**src/rtl/reply_tx.sv**
```systemverilog
// reply_tx: return-link serial transmitter (start, WIDTH data bits LSB first,
// optional even parity under `REPLY_TX_PARITY_EN, stop, guard) with one-deep launch buffer.
module reply_tx #(
    parameter int WIDTH          = 8,
    parameter int CYCLES_PER_BIT = 1000,
    parameter int GUARD_BITS     = 2
) (
    input  logic             clk_in,
    input  logic             rst_in,
    input  logic             trigger_in,
    input  logic [WIDTH-1:0] val_in,
    output logic             data_out,
    output logic             busy,
    output logic             done,
    output logic             overflow
);

    localparam int BCW = $clog2(WIDTH + 1);
    localparam int GCW = (GUARD_BITS > 0) ? $clog2(GUARD_BITS + 1) : 1;
    localparam logic [15:0]    CPB_LAST   = 16'(CYCLES_PER_BIT - 1);
    localparam logic [BCW-1:0] BIT_LAST   = BCW'(WIDTH - 1);
    localparam logic [GCW-1:0] GUARD_LAST = GCW'((GUARD_BITS > 0) ? GUARD_BITS - 1 : 0);

    typedef enum logic [2:0] {
        S_IDLE   = 3'd0,
        S_START  = 3'd1,
        S_DATA   = 3'd2,
        S_PARITY = 3'd3,
        S_STOP   = 3'd4,
        S_GUARD  = 3'd5
    } state_t;

    state_t           state_r;
    logic [15:0]      cyc_cnt_r;
    logic [BCW-1:0]   bit_cnt_r;
    logic [GCW-1:0]   guard_cnt_r;
    logic [WIDTH-1:0] shift_r;
    logic [WIDTH-1:0] pend_data_r;
    logic             pend_valid_r;
    logic             trig_q_r;
`ifdef REPLY_TX_PARITY_EN
    logic             par_r;
`endif

    logic             event_s;
    logic             bit_end_s;
    logic             idle_ret_s;
    logic             launch_s;
    logic [WIDTH-1:0] launch_word_s;
    logic [WIDTH-1:0] shift_nx_s;
    logic             pend_valid_nx_s;
    logic [WIDTH-1:0] pend_data_nx_s;
    logic             overflow_s;

`ifdef REPLY_TX_PARITY_EN
    function automatic logic even_parity(input logic [WIDTH-1:0] v);
        return ^v;
    endfunction
`endif

    // Launch arbitration: IDLE or a return-to-IDLE cycle serves pending first, then a fresh event.
    always_comb begin
        event_s         = trigger_in && !trig_q_r;
        bit_end_s       = (cyc_cnt_r == CPB_LAST);
        shift_nx_s      = shift_r >> 1;
        launch_s        = 1'b0;
        launch_word_s   = val_in;
        pend_valid_nx_s = pend_valid_r;
        pend_data_nx_s  = pend_data_r;
        overflow_s      = 1'b0;
        idle_ret_s      = 1'b0;
        if (bit_end_s && state_r == S_STOP && GUARD_BITS == 0) begin
            idle_ret_s = 1'b1;
        end else if (bit_end_s && state_r == S_GUARD && guard_cnt_r == GUARD_LAST) begin
            idle_ret_s = 1'b1;
        end else begin
            idle_ret_s = 1'b0;
        end
        if (state_r == S_IDLE || idle_ret_s) begin
            if (pend_valid_r) begin
                launch_s      = 1'b1;
                launch_word_s = pend_data_r;
                if (event_s) begin
                    pend_valid_nx_s = 1'b1;
                    pend_data_nx_s  = val_in;
                end else begin
                    pend_valid_nx_s = 1'b0;
                end
            end else if (event_s) begin
                launch_s      = 1'b1;
                launch_word_s = val_in;
            end else begin
                launch_s = 1'b0;
            end
        end else if (event_s) begin
            if (pend_valid_r) begin
                overflow_s = 1'b1;
            end else begin
                pend_valid_nx_s = 1'b1;
                pend_data_nx_s  = val_in;
            end
        end else begin
            overflow_s = 1'b0;
        end
    end

    // Frame FSM with registered line and status outputs.
    always_ff @(posedge clk_in or posedge rst_in) begin
        if (rst_in) begin
            state_r      <= S_IDLE;
            cyc_cnt_r    <= 16'd0;
            bit_cnt_r    <= '0;
            guard_cnt_r  <= '0;
            shift_r      <= '0;
            pend_data_r  <= '0;
            pend_valid_r <= 1'b0;
            trig_q_r     <= 1'b1;
`ifdef REPLY_TX_PARITY_EN
            par_r        <= 1'b0;
`endif
            data_out     <= 1'b1;
            busy         <= 1'b0;
            done         <= 1'b0;
            overflow     <= 1'b0;
        end else begin
            trig_q_r     <= trigger_in;
            pend_valid_r <= pend_valid_nx_s;
            pend_data_r  <= pend_data_nx_s;
            overflow     <= overflow_s;
            done         <= (state_r == S_STOP) && bit_end_s;
            if (launch_s) begin
                state_r   <= S_START;
                shift_r   <= launch_word_s;
`ifdef REPLY_TX_PARITY_EN
                par_r     <= even_parity(launch_word_s);
`endif
                cyc_cnt_r <= 16'd0;
                bit_cnt_r <= '0;
                data_out  <= 1'b0;
                busy      <= 1'b1;
            end else begin
                cyc_cnt_r <= bit_end_s ? 16'd0 : cyc_cnt_r + 16'd1;
                case (state_r)
                    S_IDLE: begin
                        cyc_cnt_r <= 16'd0;
                        data_out  <= 1'b1;
                        busy      <= 1'b0;
                    end
                    S_START: begin
                        if (bit_end_s) begin
                            state_r  <= S_DATA;
                            data_out <= shift_r[0];
                        end
                    end
                    S_DATA: begin
                        if (bit_end_s && bit_cnt_r == BIT_LAST) begin
`ifdef REPLY_TX_PARITY_EN
                            state_r  <= S_PARITY;
                            data_out <= par_r;
`else
                            state_r  <= S_STOP;
                            data_out <= 1'b1;
`endif
                        end else if (bit_end_s) begin
                            bit_cnt_r <= bit_cnt_r + {{(BCW-1){1'b0}}, 1'b1};
                            shift_r   <= shift_nx_s;
                            data_out  <= shift_nx_s[0];
                        end
                    end
                    S_PARITY: begin
                        if (bit_end_s) begin
                            state_r  <= S_STOP;
                            data_out <= 1'b1;
                        end
                    end
                    S_STOP: begin
                        data_out <= 1'b1;
                        if (bit_end_s) begin
                            if (GUARD_BITS == 0) begin
                                state_r <= S_IDLE;
                                busy    <= 1'b0;
                            end else begin
                                state_r     <= S_GUARD;
                                guard_cnt_r <= '0;
                            end
                        end
                    end
                    S_GUARD: begin
                        data_out <= 1'b1;
                        if (bit_end_s && guard_cnt_r == GUARD_LAST) begin
                            state_r <= S_IDLE;
                            busy    <= 1'b0;
                        end else if (bit_end_s) begin
                            guard_cnt_r <= guard_cnt_r + {{(GCW-1){1'b0}}, 1'b1};
                        end
                    end
                    default: begin
                        state_r  <= S_IDLE;
                        data_out <= 1'b1;
                        busy     <= 1'b0;
                    end
                endcase
            end
        end
    end

endmodule

```
**config.mk**
```make
export PLATFORM = asap7
export DESIGN_NAME = reply_tx
export DESIGN_NICKNAME = d
export VERILOG_FILES = /design/src/rtl/reply_tx.sv
export SDC_FILE = /design/constraint.sdc
export NUM_CORES = 1
export LEC_CHECK = 0
export BUFFER_PORTS_ARGS = -buffer_cell BUFx2_ASAP7_75t_R
export CAP_MARGIN = 10
export CORE_ASPECT_RATIO = 0.75
export CORE_MARGIN = 1
export CORE_UTILIZATION = 50
export CORNER = WC
export DETAILED_ROUTE_END_ITERATION = 12
export PLACE_DENSITY = 0.79
export RECOVER_POWER = 100
export SYNTH_ARGS = -nofsm -noshare
export SYNTH_HDL_FRONTEND = slang
export SYNTH_SLANG_ARGS = --single-unit
```
**constraint.sdc**
```tcl
# times in ps, capacitances in fF
create_clock -name clk_in -period 650 [get_ports clk_in]
set_input_delay 130 -clock clk_in [delete_from_list [all_inputs] [get_ports clk_in]]
set_output_delay 130 -clock clk_in [all_outputs]
set_load 1 [all_outputs]
```
**asap7_excerpts/config.mk**
```make
# Excerpt of asap7/config.mk
# The design's config.mk overrides what is set with ?=.
export DONT_USE_CELLS          = *x1p*_ASAP7* *xp*_ASAP7*
export DONT_USE_CELLS          += SDF* ICG*
export PLACE_DENSITY ?= 0.60
export MIN_ROUTING_LAYER       ?= M2
export MIN_CLK_ROUTING_LAYER   ?= M4
export MAX_ROUTING_LAYER       ?= M7
```
**asap7_excerpts/tech.lef**
```lef
# Excerpt of asap7/lef/asap7_tech_1x_201209.lef
LAYER M1
  TYPE ROUTING ;
  DIRECTION VERTICAL ;
  PITCH 0.036 ;
  WIDTH 0.018 ;
END M1
LAYER M2
  TYPE ROUTING ;
  DIRECTION HORIZONTAL ;
  WIDTH 0.018 ;
  PITCH 0.045 0.036 ;
END M2
LAYER M3
  TYPE ROUTING ;
  DIRECTION VERTICAL ;
  PITCH 0.036 ;
  WIDTH 0.018 ;
END M3
LAYER M4
  TYPE ROUTING ;
  DIRECTION HORIZONTAL ;
  PITCH 0.048 ;
  WIDTH 0.024 ;
END M4
LAYER M5
  TYPE ROUTING ;
  DIRECTION VERTICAL ;
  PITCH 0.048 ;
  WIDTH 0.024 ;
END M5
LAYER M6
  TYPE ROUTING ;
  DIRECTION HORIZONTAL ;
  PITCH 0.064 ;
  WIDTH 0.032 ;
END M6
LAYER M7
  TYPE ROUTING ;
  DIRECTION VERTICAL ;
  PITCH 0.064 ;
  WIDTH 0.032 ;
  TYPE ROUTING ;
  DIRECTION VERTICAL ;
END M7
# Excerpt of asap7/lef/asap7sc7p5t_28_R_1x_220121a.lef
SITE asap7sc7p5t
  CLASS CORE ;
  SIZE 0.054 BY 0.270 ;
END asap7sc7p5t
```
**asap7_excerpts/setRC.tcl**
```tcl
# Excerpt of asap7/setRC.tcl
# Resistance in kohm and capacitance in fF, per um of wire. Final timing uses extracted values instead.
set_layer_rc -layer M2 -resistance 4.62311E-02 -capacitance 1.84542E-01
set_layer_rc -layer M3 -resistance 3.63251E-02 -capacitance 1.53955E-01
set_layer_rc -layer M4 -resistance 2.03083E-02 -capacitance 1.89434E-01
set_layer_rc -layer M5 -resistance 1.93005E-02 -capacitance 1.71593E-01
set_layer_rc -layer M6 -resistance 1.18619E-02 -capacitance 1.76146E-01
set_layer_rc -layer M7 -resistance 1.25311E-02 -capacitance 1.47030E-01
set_wire_rc -signal -resistance 3.23151E-02 -capacitance 1.73323E-01
set_wire_rc -clock -resistance 5.13971E-02 -capacitance 1.44549E-01
```
**asap7_excerpts/cells.lib**
```liberty
/* An excerpt, not the whole library; the values are those that the flow read. Cells: for some kinds
   of gate, the type with the most total area after synthesis of the first run. Some cells of the
   worst setup path after synthesis of the first run are included. Some of that path's arcs have
   their delay table, with only the index points near the path's slews and loads. Of an arc's
   conditions, only those that set its delay on the path are kept. All files have the units and
   conditions of the first. Other cells, attributes and tables are omitted. */
/* asap7/lib/NLDM/asap7sc7p5t_AO_RVT_SS_nldm_211120.lib.gz */
library (asap7sc7p5t_AO_RVT_SS_nldm_211120) {
  delay_model : table_lookup;
  capacitive_load_unit (1,ff);
  leakage_power_unit : "1pW";
  time_unit : "1ps";
  voltage_unit : "1V";
  nom_temperature : 100;
  nom_voltage : 0.63;
  operating_conditions (PVT_0P63V_100C) {
    process : 1;
    temperature : 100;
    voltage : 0.63;
  }
  cell (AO21x1_ASAP7_75t_R) {
    area : 0.08748;
    leakage_power () {
      value : 1595.57;
    }
    pin (Y) {
      direction : output;
      function : "(A1 * A2) + (B)";
    }
    pin (A1) {
      direction : input;
      capacitance : 0.514506;
    }
    pin (A2) {
      direction : input;
      capacitance : 0.528252;
    }
    pin (B) {
      direction : input;
      capacitance : 0.529141;
    }
  }
}
/* asap7/lib/NLDM/asap7sc7p5t_OA_RVT_SS_nldm_211120.lib.gz */
library (asap7sc7p5t_OA_RVT_SS_nldm_211120) {
  cell (OA21x2_ASAP7_75t_R) {
    area : 0.10206;
    leakage_power () {
      value : 2495.68;
    }
    pin (Y) {
      direction : output;
      function : "(A1 * B) + (A2 * B)";
    }
    pin (A1) {
      direction : input;
      capacitance : 0.513005;
    }
    pin (A2) {
      direction : input;
      capacitance : 0.542924;
    }
    pin (B) {
      direction : input;
      capacitance : 0.531608;
    }
  }
}
/* asap7/lib/NLDM/asap7sc7p5t_SEQ_RVT_SS_nldm_220123.lib */
library (asap7sc7p5t_SEQ_RVT_SS_nldm_220123) {
  lu_table_template (delay_template_7x7) {
    variable_1 : input_net_transition;
    variable_2 : total_output_net_capacitance;
  }
  cell (DFFASRHQNx1_ASAP7_75t_R) {
    area : 0.37908;
    leakage_power () {
      value : 4004.39;
    }
    pin (QN) {
      direction : output;
      function : "IQN";
      timing () {
        related_pin : "CLK";
        timing_sense : non_unate;
        timing_type : rising_edge;
        cell_fall (delay_template_7x7) {
          index_1 ("5, 10, 20");
          index_2 ("2.88, 5.76");
          values ( \
            "103.894, 124.444", \
            "105.75, 126.286", \
            "109.433, 129.978" \
          );
        }
      }
    }
    pin (CLK) {
      direction : input;
      capacitance : 0.433982;
    }
    pin (D) {
      direction : input;
      capacitance : 0.527811;
    }
    pin (RESETN) {
      direction : input;
      capacitance : 0.704025;
    }
    pin (SETN) {
      direction : input;
      capacitance : 1.02641;
    }
    ff (IQN,IQNN) {
      clear : "!SETN";
      clocked_on : "CLK";
      next_state : "!D";
      preset : "!RESETN";
    }
  }
}
/* asap7/lib/NLDM/asap7sc7p5t_SIMPLE_RVT_SS_nldm_211120.lib.gz */
library (asap7sc7p5t_SIMPLE_RVT_SS_nldm_211120) {
  lu_table_template (delay_template_7x7_x1) {
    variable_1 : input_net_transition;
    variable_2 : total_output_net_capacitance;
  }
  cell (AND2x4_ASAP7_75t_R) {
    area : 0.1458;
    pin (Y) {
      direction : output;
      function : "(A * B)";
      timing () {
        related_pin : "B";
        timing_sense : positive_unate;
        timing_type : combinational;
        cell_rise (delay_template_7x7_x1) {
          index_1 ("10, 20, 40, 80");
          index_2 ("2.88, 5.76, 11.52");
          values ( \
            "28.371, 33.9928, 43.9533", \
            "31.7077, 37.3114, 47.2811", \
            "37.8685, 43.4613, 53.421", \
            "46.6679, 52.425, 62.5623" \
          );
        }
      }
    }
    pin (A) {
      direction : input;
      capacitance : 0.952813;
    }
    pin (B) {
      direction : input;
      capacitance : 0.914873;
    }
  }
  cell (NAND2x1_ASAP7_75t_R) {
    area : 0.08748;
    leakage_power () {
      value : 1019.9;
    }
    pin (Y) {
      direction : output;
      function : "(!A) + (!B)";
    }
    pin (A) {
      direction : input;
      capacitance : 0.924899;
    }
    pin (B) {
      direction : input;
      capacitance : 0.924444;
    }
  }
  cell (OR3x1_ASAP7_75t_R) {
    area : 0.08748;
    pin (Y) {
      direction : output;
      function : "(A) + (B) + (C)";
      timing () {
        related_pin : "C";
        timing_sense : positive_unate;
        timing_type : combinational;
        cell_fall (delay_template_7x7_x1) {
          index_1 ("20, 40");
          index_2 ("1.44, 2.88, 5.76");
          values ( \
            "51.8108, 60.8392, 76.32", \
            "55.4759, 64.4735, 79.9924" \
          );
        }
      }
    }
    pin (A) {
      direction : input;
      capacitance : 0.549179;
    }
    pin (B) {
      direction : input;
      capacitance : 0.510903;
    }
    pin (C) {
      direction : input;
      capacitance : 0.511424;
    }
  }
  cell (OR4x2_ASAP7_75t_R) {
    area : 0.11664;
    pin (Y) {
      direction : output;
      function : "(A) + (B) + (C) + (D)";
      timing () {
        related_pin : "C";
        timing_sense : positive_unate;
        timing_type : combinational;
        cell_fall (delay_template_7x7_x1) {
          index_1 ("40, 80, 160");
          index_2 ("2.88, 5.76, 11.52");
          values ( \
            "83.1875, 94.6419, 112.905", \
            "90.0424, 101.42, 119.74", \
            "100.982, 112.863, 131.636" \
          );
        }
      }
      timing () {
        related_pin : "D";
        timing_sense : positive_unate;
        timing_type : combinational;
        cell_fall (delay_template_7x7_x1) {
          index_1 ("20, 40");
          index_2 ("1.44, 2.88, 5.76");
          values ( \
            "73.4772, 80.8113, 92.2387", \
            "76.6052, 83.9316, 95.3649" \
          );
        }
      }
    }
    pin (A) {
      direction : input;
      capacitance : 0.552405;
    }
    pin (B) {
      direction : input;
      capacitance : 0.507768;
    }
    pin (C) {
      direction : input;
      capacitance : 0.505396;
    }
    pin (D) {
      direction : input;
      capacitance : 0.523285;
    }
  }
  cell (OR5x2_ASAP7_75t_R) {
    area : 0.13122;
    pin (Y) {
      direction : output;
      function : "(A) + (B) + (C) + (D) + (E)";
      timing () {
        related_pin : "D";
        timing_sense : positive_unate;
        timing_type : combinational;
        cell_fall (delay_template_7x7_x1) {
          index_1 ("40, 80");
          index_2 ("2.88, 5.76");
          values ( \
            "100.117, 112.712", \
            "105.874, 118.489" \
          );
        }
      }
    }
    pin (A) {
      direction : input;
      capacitance : 0.482378;
    }
    pin (B) {
      direction : input;
      capacitance : 0.432073;
    }
    pin (C) {
      direction : input;
      capacitance : 0.430421;
    }
    pin (D) {
      direction : input;
      capacitance : 0.432765;
    }
    pin (E) {
      direction : input;
      capacitance : 0.470521;
    }
  }
  cell (XNOR2x1_ASAP7_75t_R) {
    area : 0.17496;
    pin (Y) {
      direction : output;
      function : "(A * B) + (!A * !B)";
      timing () {
        related_pin : "B";
        timing_sense : negative_unate;
        timing_type : combinational;
        when : "!A";
        cell_rise (delay_template_7x7_x1) {
          index_1 ("10, 20, 40");
          index_2 ("0.72, 1.44");
          values ( \
            "16.0648, 20.7886", \
            "18.6137, 23.3377", \
            "22.6811, 28.1263" \
          );
        }
      }
    }
    pin (A) {
      direction : input;
      capacitance : 1.3931;
    }
    pin (B) {
      direction : input;
      capacitance : 1.40192;
    }
  }
}
```
== Yosys cells after proc, flatten, opt, wreduce, memory -nomap -nowiden ==
Cells that the tools add are included.

* Word-level logic and storage cells: 104
* Input port bits: 11
* Output and inout bits: 4
* Flip-flop bits (word level): 47

* Bitwise operators: 1
* Equality and inequality tests: 21
* Reduce and logical (&&, ||, !) cells: 20
* Add/subtract/negate cells: 3
* Muxes and demuxes: 47

{| class="wikitable"
|+ Operators with widths
! operator !! count
|-
| $mux 8 || 10
|-
| $mux 16 || 3
|-
| $mux 3 || 6
|-
| $pmux 3 s6 || 1
|-
| $mux 1 || 17
|-
| $add 16x1->16 const B || 1
|-
| $eq 16x10->1 const B || 1
|-
| $mux 4 || 4
|-
| $ne 2x2->1 const B || 6
|-
| $ne 3x3->1 const B || 4
|-
| $reduce_bool 2->1 || 4
|-
| $eq 3x2->1 const B || 2
|-
| $eq 3x3->1 const B || 2
|-
| $logic_and 1x1->1 || 6
|-
| $mux 2 || 3
|-
| $reduce_and 3->1 || 2
|-
| $reduce_and 6->1 || 1
|-
| $reduce_and 5->1 || 1
|-
| $add 4x1->4 const B || 1
|-
| $eq 4x3->1 const B || 1
|-
| $ne 4x4->1 const B || 1
|-
| $pmux 2 s2 || 1
|-
| $reduce_and 2->1 || 2
|-
| $reduce_or 4->1 || 1
|-
| other kinds (11) || 11
|}

== Depth between registers and ports, before layout ==
Gate-level depths: netlist of the first run.

* Word-level depth: 8
* Gate-level depth with buffers: 9

== Worst setup path before layout of the first run ==
OpenSTA, ideal clock, no wires.

* Kind: register to register
* From: reg cyc_cnt_r[3]
* To: reg cyc_cnt_r[15]
* Arrival time: 489.8 ps
* Stages on the path, launching flop included: 7
* Buffers on the path: 0
* Setup slack: 126.5 ps
* Required time: 616.3 ps
* Path through: DFFASRHQNx1 OR5x2 OR4x2 OR4x2 OR3x1 XNOR2x1 AND2x4

* Word-level cells in the longest chain between the ends: 7
* Elaborated cells on any way between the ends: 10
* Those cells by class: add/sub (1); eq/ne (1); mux (5); reduce/logical (3)

{| class="wikitable"
|+ RTL lines
! item !! RTL line !! RTL
|-
| start: declaration || 34 || <nowiki>logic [15:0] cyc_cnt_r;</nowiki>
|-
| start signal: assignment || 142 || <nowiki>cyc_cnt_r <= bit_end_s ? 16'd0 : cyc_cnt_r + 16'd1;</nowiki>
|-
| parallel branches: the longest is 6 deep, another holds $add 16x1->16 || n/a ||
|-
| $mux 16 (*) || 131 || <nowiki>if (launch_s) begin</nowiki>
|}

Every way passes the cells marked *.
A chain may end at the register's enable or synchronous reset.

== Worst setup path in the final report of the first run ==
Same ends and word-level chain as after synthesis.

== Use of the excerpt's cells after synthesis of the first run ==
{| class="wikitable"
|+ Instances and area
! cell type !! count !! area of all instances (µm²)
|-
| DFFASRHQNx1 || 47 || 17.817
|-
| OA21x2 || 19 || 1.939
|-
| NAND2x1 || 21 || 1.837
|-
| AO21x1 || 18 || 1.575
|-
| OR3x1 || 18 || 1.575
|-
| OR4x2 || 2 || 0.233
|-
| XNOR2x1 || 1 || 0.175
|-
| AND2x4 || 1 || 0.146
|-
| OR5x2 || 1 || 0.131
|-
| types not in the excerpt (26) || 139 || 13.209
|-
| total || 267 || 38.637
|}

== Cell delays on the worst setup path before layout of the first run ==
OpenSTA, ideal clock, no wires.

* Kind: register to register
* Clock arrival at the launching flip-flop: 0.0 ps

{| class="wikitable"
|+ Arc by arc
! cell type !! arc !! edges !! slew at the input (ps) !! load (fF) !! arc delay (ps) !! arrival at the output (ps)
|-
| DFFASRHQNx1 || CLK->QN || rise->fall || 0.0 || 3.72 || 108.0 || 108.0
|-
| OR5x2 || D->Y || fall->fall || 67.9 || 3.44 || 106.6 || 214.6
|-
| OR4x2 || C->Y || fall->fall || 44.4 || 3.18 || 85.2 || 299.8
|-
| OR4x2 || D->Y || fall->fall || 37.8 || 2.28 || 80.5 || 380.3
|-
| OR3x1 || C->Y || fall->fall || 33.0 || 1.90 || 57.1 || 437.4
|-
| XNOR2x1 || B->Y || fall->rise || 31.9 || 0.91 || 22.4 || 459.8
|-
| AND2x4 || B->Y || rise->rise || 29.1 || 0.53 || 30.0 || 489.7
|}

* Arrival time: 489.7 ps
* Required time: 616.3 ps
* Setup slack: 126.5 ps

==> impl_summary.txt, run 1 <==
----------------------------------------------------
[Synth]
  Fraction of synthesized cell area in xor and xnor cells ... 0.0253
  Number of flip-flops and latches in the synthesized netlist ... 47
  Post-Syn Instances ... 267
  Simple-gate portion of the synthesized area ... 0.280
  Arithmetic-cell share of the synthesized area counting full adders, half adders and majority gates ... 0.00340
  Proportion of netlist area held by the largest area contributor ... 0.461
  Synthesized-area fraction occupied by ao, oa, aoi and oai cells ... 0.174
  Part of the Yosys area used for sequential elements ... 0.461
  Mean instance size in the synthesized netlist ... 0.145 um^2
  Proportion of register bits with asynchronous set or reset after synthesis ... 1.00
  Yosys top cell by area ... DFFASRHQNx1_ASAP7_75t_R
  Mapped cell area ... 38.6 um^2
  Most numerous cell in the Yosys netlist ... DFFASRHQNx1_ASAP7_75t_R
  Number of distinct standard cells referenced by the synthesized netlist ... 35
  Top cells by instance count after synthesis ... DFFASRHQNx1_ASAP7_75t_R, INVx1_ASAP7_75t_R, NAND2x1_ASAP7_75t_R, OA21x2_ASAP7_75t_R
  Synth area leaders ... DFFASRHQNx1_ASAP7_75t_R, OA21x2_ASAP7_75t_R, NAND2x1_ASAP7_75t_R
  Count of warnings emitted by yosys ... 1
  Most instantiated flip-flop cell in the synthesis netlist ... DFFASRHQNx1_ASAP7_75t_R
  Main combinational cell family by area after synthesis ... simple AND/OR/NAND/NOR gates

[Hold path]
  Class of the most critical hold timing path ... input port to flop
  Source of the worst hold timing path ... trigger_in

[Clocking]
  Clock-pin slew on the worst setup and hold paths ... 68 ps
  CTS Hold Bufs ... 0
  Maximum buffer depth of the clock tree ... 2
  Clock buffers created by TritonCTS ... 5
  CTS tree ... done
  H-tree Lvls ... 2
  CTS Sinks ... 47
  Worst-Skew Late Latency ... 85 ps
  Number of setup buffers added after CTS ... 0
  CTS-repair resized insts ... 0
  Clock Tree Root ... BUFx2_ASAP7_75t_R

[STA]
  Final cycle utilization of the critical path ... 0.850
  Pin slew with the least headroom to its limit ... 330 ps
  Hold Slack ... 37.2 ps
  Setup repair after global routing missed its margin ... no
  Final hold violation count ... 0
  Total count of max-transition violations in the final report ... 25
  Highest clock rate ... 1.81 GHz
  Minimum period implied by the final worst setup slack ... 552 ps
  Relative max-transition margin ... -0.0297
  Setup Total Neg Slack ... 0 ps
  Count of final setup violators ... 0
  Final Skew ... 10.6 ps

[Global route]
  Via count of the first global-routing pass ... 2354
  Maximum number of pins on one net before global-route repair ... 25
  Total congestion overflow ... 0
  Global Route Usage Sum ... 0.0701
  Wire length of the first global-routing pass ... 1.07 mm

[Routing]
  Iteration-0 DRC Markers ... 73
  Number of nets with antenna violations after detailed routing ... 0
  Routed length on M3 ... 290 um
  Number of remaining DRC errors ... 0
  WL final ... 631 um
  Routed length on M4 ... 69 um
  Length of routed wiring on M2 ... 264 um
  First-pass DRT Iterations ... 3
  Average detailed-routed wire length per instance ... 1.65 um
  Via-per-instance ratio ... 6.61
  Vias after detailed routing ... 2532

[Worst setup path]
  Data arrival time of the critical path ... 610 ps
  Origin of the worst setup path ... cyc_cnt_r[3]
  Crit-path max FO ... 6
  Number of buffer and inverter stages on the critical path ... 0
  Delay contributed by the slowest stage of the critical path ... 132 ps
  Launching element type of the critical path ... flop
  Reg2Reg Launch Point ... cyc_cnt_r[3]
  Reg2reg end ... cyc_cnt_r[15]
  Type of element capturing the critical path ... flop
  Slowest cell on the critical path ... DFFASRHQNx1_ASAP7_75t_R
  Most frequent CP cell ... OR4x2_ASAP7_75t_R
  Count of cell instances traversed by the critical path ... 6
  Data required time at the worst endpoint ... 707 ps
  Type of the worst setup path ... flop to flop
  Chain of cells forming the critical path ... OR5x2 > OR4x2 > OR4x2 > OR3x1 > XNOR2x1 > AND2x4
  Critical path endpoint ... cyc_cnt_r[15]
  FF-to-FF setup slack ... 98 ps
  Cell family contributing the most delay on the critical path ... simple AND/OR/NAND/NOR gates
  Worst-case reg-to-reg path depth ... 6

[Die]
  Boundary Pins ... 15
  Core ar. ... 73.6 um^2
  Initial core utilization ... 0.525
  Horizontal die dimension ... 12.2 um
  Die boundary height ... 9.61 um
  Die outline area ... 117 um^2
  Site row count ... 27

[Power and ir drop]
  Maximum resistive drop on vdd ... 0.000894 V
  Reported leakage power ... 449 nW
  P per Cell Area ... 2160 mW/mm^2

[Layout]
  Diodes inserted ... 0
  Area growth syn-to-layout ... 11.9%
  Total number of nets in the final design ... 339
  Share of layout cells above drive strength 1 ... 0.261

[Placed design]
  Dpl hpwl ... 486 um
  Final weighted congestion in routability-driven placement ... 0.541
  Port Buf Inserts ... 14

[Status]
  Result of the run ... finished with violations
  Failing checks ... max-slew violations

[Flow run]
  MaxCap Viol Count ... 0

----------------------------------------------------
cell families after synthesis:
logic type	Yosys count
buffers and inverters	38
AND/OR/NAND/NOR	115
XOR/XNOR	6
AO/OA/AOI/OAI	59
flip-flops	47
adder cells (fa/ha/maj)	1
other	1
metal layers:
layer | part of all wire | track usage
M5 | 0.0095 | 0.0130
M4 | 0.11 | 0.0225
M6 | 0 | 0
M7 | 0 | 0
M3 | 0.46 | 0.130
M2 | 0.42 | 0.178
worst register-to-register path, stage by stage (launching register included):
cell,delay (ps)
DFFASRHQNx1_ASAP7_75t_R,132
OR5x2_ASAP7_75t_R,111
OR4x2_ASAP7_75t_R,88
OR4x2_ASAP7_75t_R,84
OR3x1_ASAP7_75t_R,59
XNOR2x1_ASAP7_75t_R,24
AND2x4_ASAP7_75t_R,31
placed cells by master, fill, tap and decap left out, drive strengths merged, types with 17 or more instances in the layout:
cell        n
AND2       17
AO21       18
BUF        25
DFFASRHQN  47
INV        29
NAND2      21
OA21       19
OR3        18
TIEHI      47
state kept, by name (all words and copies together), names as in the netlist:
| signal | count |
|---|---|
| guard_cnt_r | 2 |
| bit_cnt_r | 4 |
| busy | 1 |
| overflow | 1 |
| done | 1 |
| state_r | 3 |
| pend_data_r | 8 |
| data_out | 1 |
| pend_valid_r | 1 |
| cyc_cnt_r | 16 |
| shift_r | 8 |
| trig_q_r | 1 |
report_power, final:
group / internal, mW / switching [mW] / total, mW
sequential: 0.0467 / 0.00185 / 0.0487
combinational: 0.00732 / 0.00731 / 0.0150
clock: 0.00848 / 0.0211 / 0.0296
total: 0.0625 / 0.0302 / 0.0932
metrics by stage:
step | setup slack, ps | power [mW] | utilization | area (um^2) | std cells
finish | 97.7 | 0.0932 | 0.587 | 43.2 | 383
global route | 76.9 | 0.0967 | 0.587 | 43.2 | 383
CTS | 98.2 | 0.0936 | 0.588 | 43.3 | 383
detailed placement | 110 | 0.0650 | 0.580 | 42.7 | 375
global placement | 117 | 0.0647 | 0.580 | 42.7 | 375
floorplan | 127 | 0.0623 | - | 40.6 | 313
area by class of cell:
cell class / count / area (um^2)
multi-input cells: 181 / 18.6
fillers: 391 / 30.4
repair buffers: 19 / 1.39
flip-flops and latches: 47 / 17.8
clock buffers: 6 / 0.437
well taps: 54 / 1.57
inverters: 27 / 1.18
tie cells: 47 / 2.06
clock inverters: 2 / 0.146
worst min-delay path by stage:
stage | slack, ps | end | cells past startpoint
2_1_floorplan | 94 | pend_data_r[7] | 2
3_3_place_gp | 98 | pend_data_r[7] | 2
3_5_place_dp | 101 | pend_data_r[7] | 2
4_1_cts | 36 | trig_q_r | 1
5_1_grt | 30 | trig_q_r | 1
6_report | 37 | trig_q_r | 1
Note: power is estimated with default switching activity, not from simulation.
==> run 2: changes to the inputs <==
clock period = 530 ps   (was 650 ps; I/O delays follow)
==> run 2 against run 1 <==
Effect of this change:
- the flow still finishes with violations (max-slew violations)
- fmax increased by 8.0%
- clock power increased by 53%
- non-clock buffer count increased by 15
- clock skew decreased by 1.4 ps
- die area unchanged
- largest power group unchanged
- sequential cell count unchanged
- via count increased by 3.7%
- combinational power increased by 21%
==> impl_summary.txt, run 2 (synthesis gave the netlist of run 1 again) <==
----------------------------------------------------
[STA]
  Final Skew ... 9.22 ps
  Setup repair after global routing missed its margin ... no
  Minimum period implied by the final worst setup slack ... 511 ps
  Highest clock rate ... 1.96 GHz
  Pin slew with the least headroom to its limit ... 355 ps
  Total count of max-transition violations in the final report ... 28
  Final cycle utilization of the critical path ... 0.965
  Final hold violation count ... 0
  Count of final setup violators ... 0
  Setup Total Neg Slack ... 0 ps
  Relative max-transition margin ... -0.109

[Routing]
  Routed length on M4 ... 65 um
  Length of routed wiring on M2 ... 270 um
  Via-per-instance ratio ... 6.60
  Routed length on M3 ... 308 um
  Average detailed-routed wire length per instance ... 1.64 um
  WL final ... 654 um
  Iteration-0 DRC Markers ... 79
  Number of nets with antenna violations after detailed routing ... 0
  Number of remaining DRC errors ... 0
  First-pass DRT Iterations ... 3
  Vias after detailed routing ... 2626

[Die]
  Initial core utilization ... 0.525
  Site row count ... 27
  Die outline area ... 117 um^2
  Boundary Pins ... 15
  Horizontal die dimension ... 12.2 um
  Die boundary height ... 9.61 um
  Core ar. ... 73.6 um^2

[Worst setup path]
  Number of buffer and inverter stages on the critical path ... 0
  FF-to-FF setup slack ... 19 ps
  Slowest cell on the critical path ... DFFASRHQNx1_ASAP7_75t_R
  Launching element type of the critical path ... flop
  Type of element capturing the critical path ... flop
  Worst-case reg-to-reg path depth ... 6
  Delay contributed by the slowest stage of the critical path ... 126 ps
  Data arrival time of the critical path ... 570 ps
  Reg2Reg Launch Point ... cyc_cnt_r[2]
  Cell family contributing the most delay on the critical path ... simple AND/OR/NAND/NOR gates
  Reg2reg end ... cyc_cnt_r[15]
  Data required time at the worst endpoint ... 589 ps
  Most frequent CP cell ... OR4x2_ASAP7_75t_R
  Chain of cells forming the critical path ... OR5x2 > OR4x2 > OR4x2 > OR3x1 > XNOR2x1 > AND2x4
  Type of the worst setup path ... flop to flop
  Origin of the worst setup path ... cyc_cnt_r[2]
  Crit-path max FO ... 4

[Global route]
  Maximum number of pins on one net before global-route repair ... 28
  Global Route Usage Sum ... 0.0741
  Via count of the first global-routing pass ... 2415
  Total congestion overflow ... 0
  Wire length of the first global-routing pass ... 1.12 mm

[Layout]
  Final instance count without filler cells ... 398
  Commonest cells after routing, fill and taps aside ... DFFASRHQNx1_ASAP7_75t_R, TIEHIx1_ASAP7_75t_R, BUFx2_ASAP7_75t_R, INVx1_ASAP7_75t_R, NAND2x1_ASAP7_75t_R
  Area growth syn-to-layout ... 15.4%
  Total number of nets in the final design ... 354
  Flip-flop count of the largest register, all copies and words added ... 16
  Diodes inserted ... 0
  Share of layout cells above drive strength 1 ... 0.294
  Registers with the most flip-flops ... cyc_cnt_r: 16 flops, pend_data_r: 8 flops, shift_r: 8 flops
  Fill cell count ... 419
  Most flop-heavy register ... cyc_cnt_r

[Power and ir drop]
  Sw power ... 0.0370 mW
  Clock Power Share ... 0.368
  Relative contribution of combinational cells to total power ... 0.147
  Part of the total power dissipated in sequential elements ... 0.484
  Cell Int Power ... 0.0857 mW
  P per Cell Area ... 2760 mW/mm^2
  Reported leakage power ... 482 nW
  Post-layout total power ... 0.123 mW
  Maximum resistive drop on vdd ... 0.00105 V
  Switching share of total power ... 0.301

[Hold path]
  Class of the most critical hold timing path ... input port to flop
  Source of the worst hold timing path ... trigger_in
  Number of stages on the worst hold path ... 1
  Worst min-delay path endpoint ... trig_q_r

[Clocking]
  Worst-Skew Late Latency ... 84 ps
  Clock buffers created by TritonCTS ... 5
  Clock Tree Root ... BUFx2_ASAP7_75t_R
  CTS-repair resized insts ... 0
  CTS Sinks ... 47
  CTS tree ... done
  Maximum buffer depth of the clock tree ... 2
  Number of setup buffers added after CTS ... 0
  CTS Hold Bufs ... 0
  Clock-pin slew on the worst setup and hold paths ... 61 ps
  H-tree Lvls ... 2

[Placed design]
  Dpl hpwl ... 488 um
  Number of placed instances with taps included ... 388
  Final weighted congestion in routability-driven placement ... 0.558
  Port Buf Inserts ... 14

[Flow run]
  MaxCap Viol Count ... 0

[Status]
  Failing checks ... max-slew violations
  Result of the run ... finished with violations

----------------------------------------------------
[run 2: cell count changes in the layout (fill, tap and decap cells not counted)]
cell,before,now
BUFx10_ASAP7_75t_R,0,1
BUFx2_ASAP7_75t_R,25,39
BUFx8_ASAP7_75t_R,0,1
INVx3_ASAP7_75t_R,2,1
[run 2: worst max-delay path by stage]
stage	to	depth (start not counted)
final	cyc_cnt_r[15]	6
after global routing	shift_r[2]	7
after CTS	cyc_cnt_r[15]	6
after detailed placement	cyc_cnt_r[15]	6
after global placement	cyc_cnt_r[15]	6
after floorplan	cyc_cnt_r[15]	6
[run 2: layout make-up]
type	instances	area (um^2)	area share
tap	54	1.57	0.0353
clock buffer	7	0.744	0.0167
sequential	47	17.8	0.400
inverter	27	1.18	0.0265
multi-input combinational	181	18.6	0.418
clock inverter	1	0.0729	0.00164
tie	47	2.06	0.0461
timing repair buffer	34	2.48	0.0556
[run 2: power groups by stage]
stage          registers (mW)  logic (mW)  clock network, mW
6_report               0.0597      0.0182             0.0454
5_1_grt                0.0599      0.0193             0.0482
4_1_cts                0.0596      0.0182             0.0459
3_5_place_dp           0.0615      0.0181                  0
3_3_place_gp           0.0613      0.0179                  0
2_1_floorplan          0.0613      0.0150                  0
[run 2: layer usage]
layer,global-route usage,vias up,share of wire
M1,-,1015,-
M2,0.191,1454,0.41
M3,0.136,145,0.47
M4,0.0187,12,0.099
M5,0.0178,0,0.015
M6,0,0,0
M7,0,-,0
[run 2: worst reg2reg max path, stage delays in order, from the launching register on]
cell	delay (ps)
DFFASRHQNx1_ASAP7_75t_R	126
OR5x2_ASAP7_75t_R	92
OR4x2_ASAP7_75t_R	74
OR4x2_ASAP7_75t_R	81
OR3x1_ASAP7_75t_R	59
XNOR2x1_ASAP7_75t_R	25
AND2x4_ASAP7_75t_R	31
[run 2: metrics by stage]
| step | setup slack [ps] | area [um^2] | utilization | hold WS [ps] |
|---|---|---|---|---|
| 3_5_place_dp | 22.4 | 43.8 | 0.594 | 98.0 |
| 6_report | 18.7 | 44.6 | 0.605 | 16.9 |
| 4_1_cts | 11.2 | 44.6 | 0.605 | 15.2 |
| 5_1_grt | 4.51 | 44.6 | 0.605 | 9.07 |
| 2_1_floorplan | 6.52 | 40.6 | - | 87.1 |
| 3_3_place_gp | 28.8 | 43.8 | 0.594 | 97.5 |
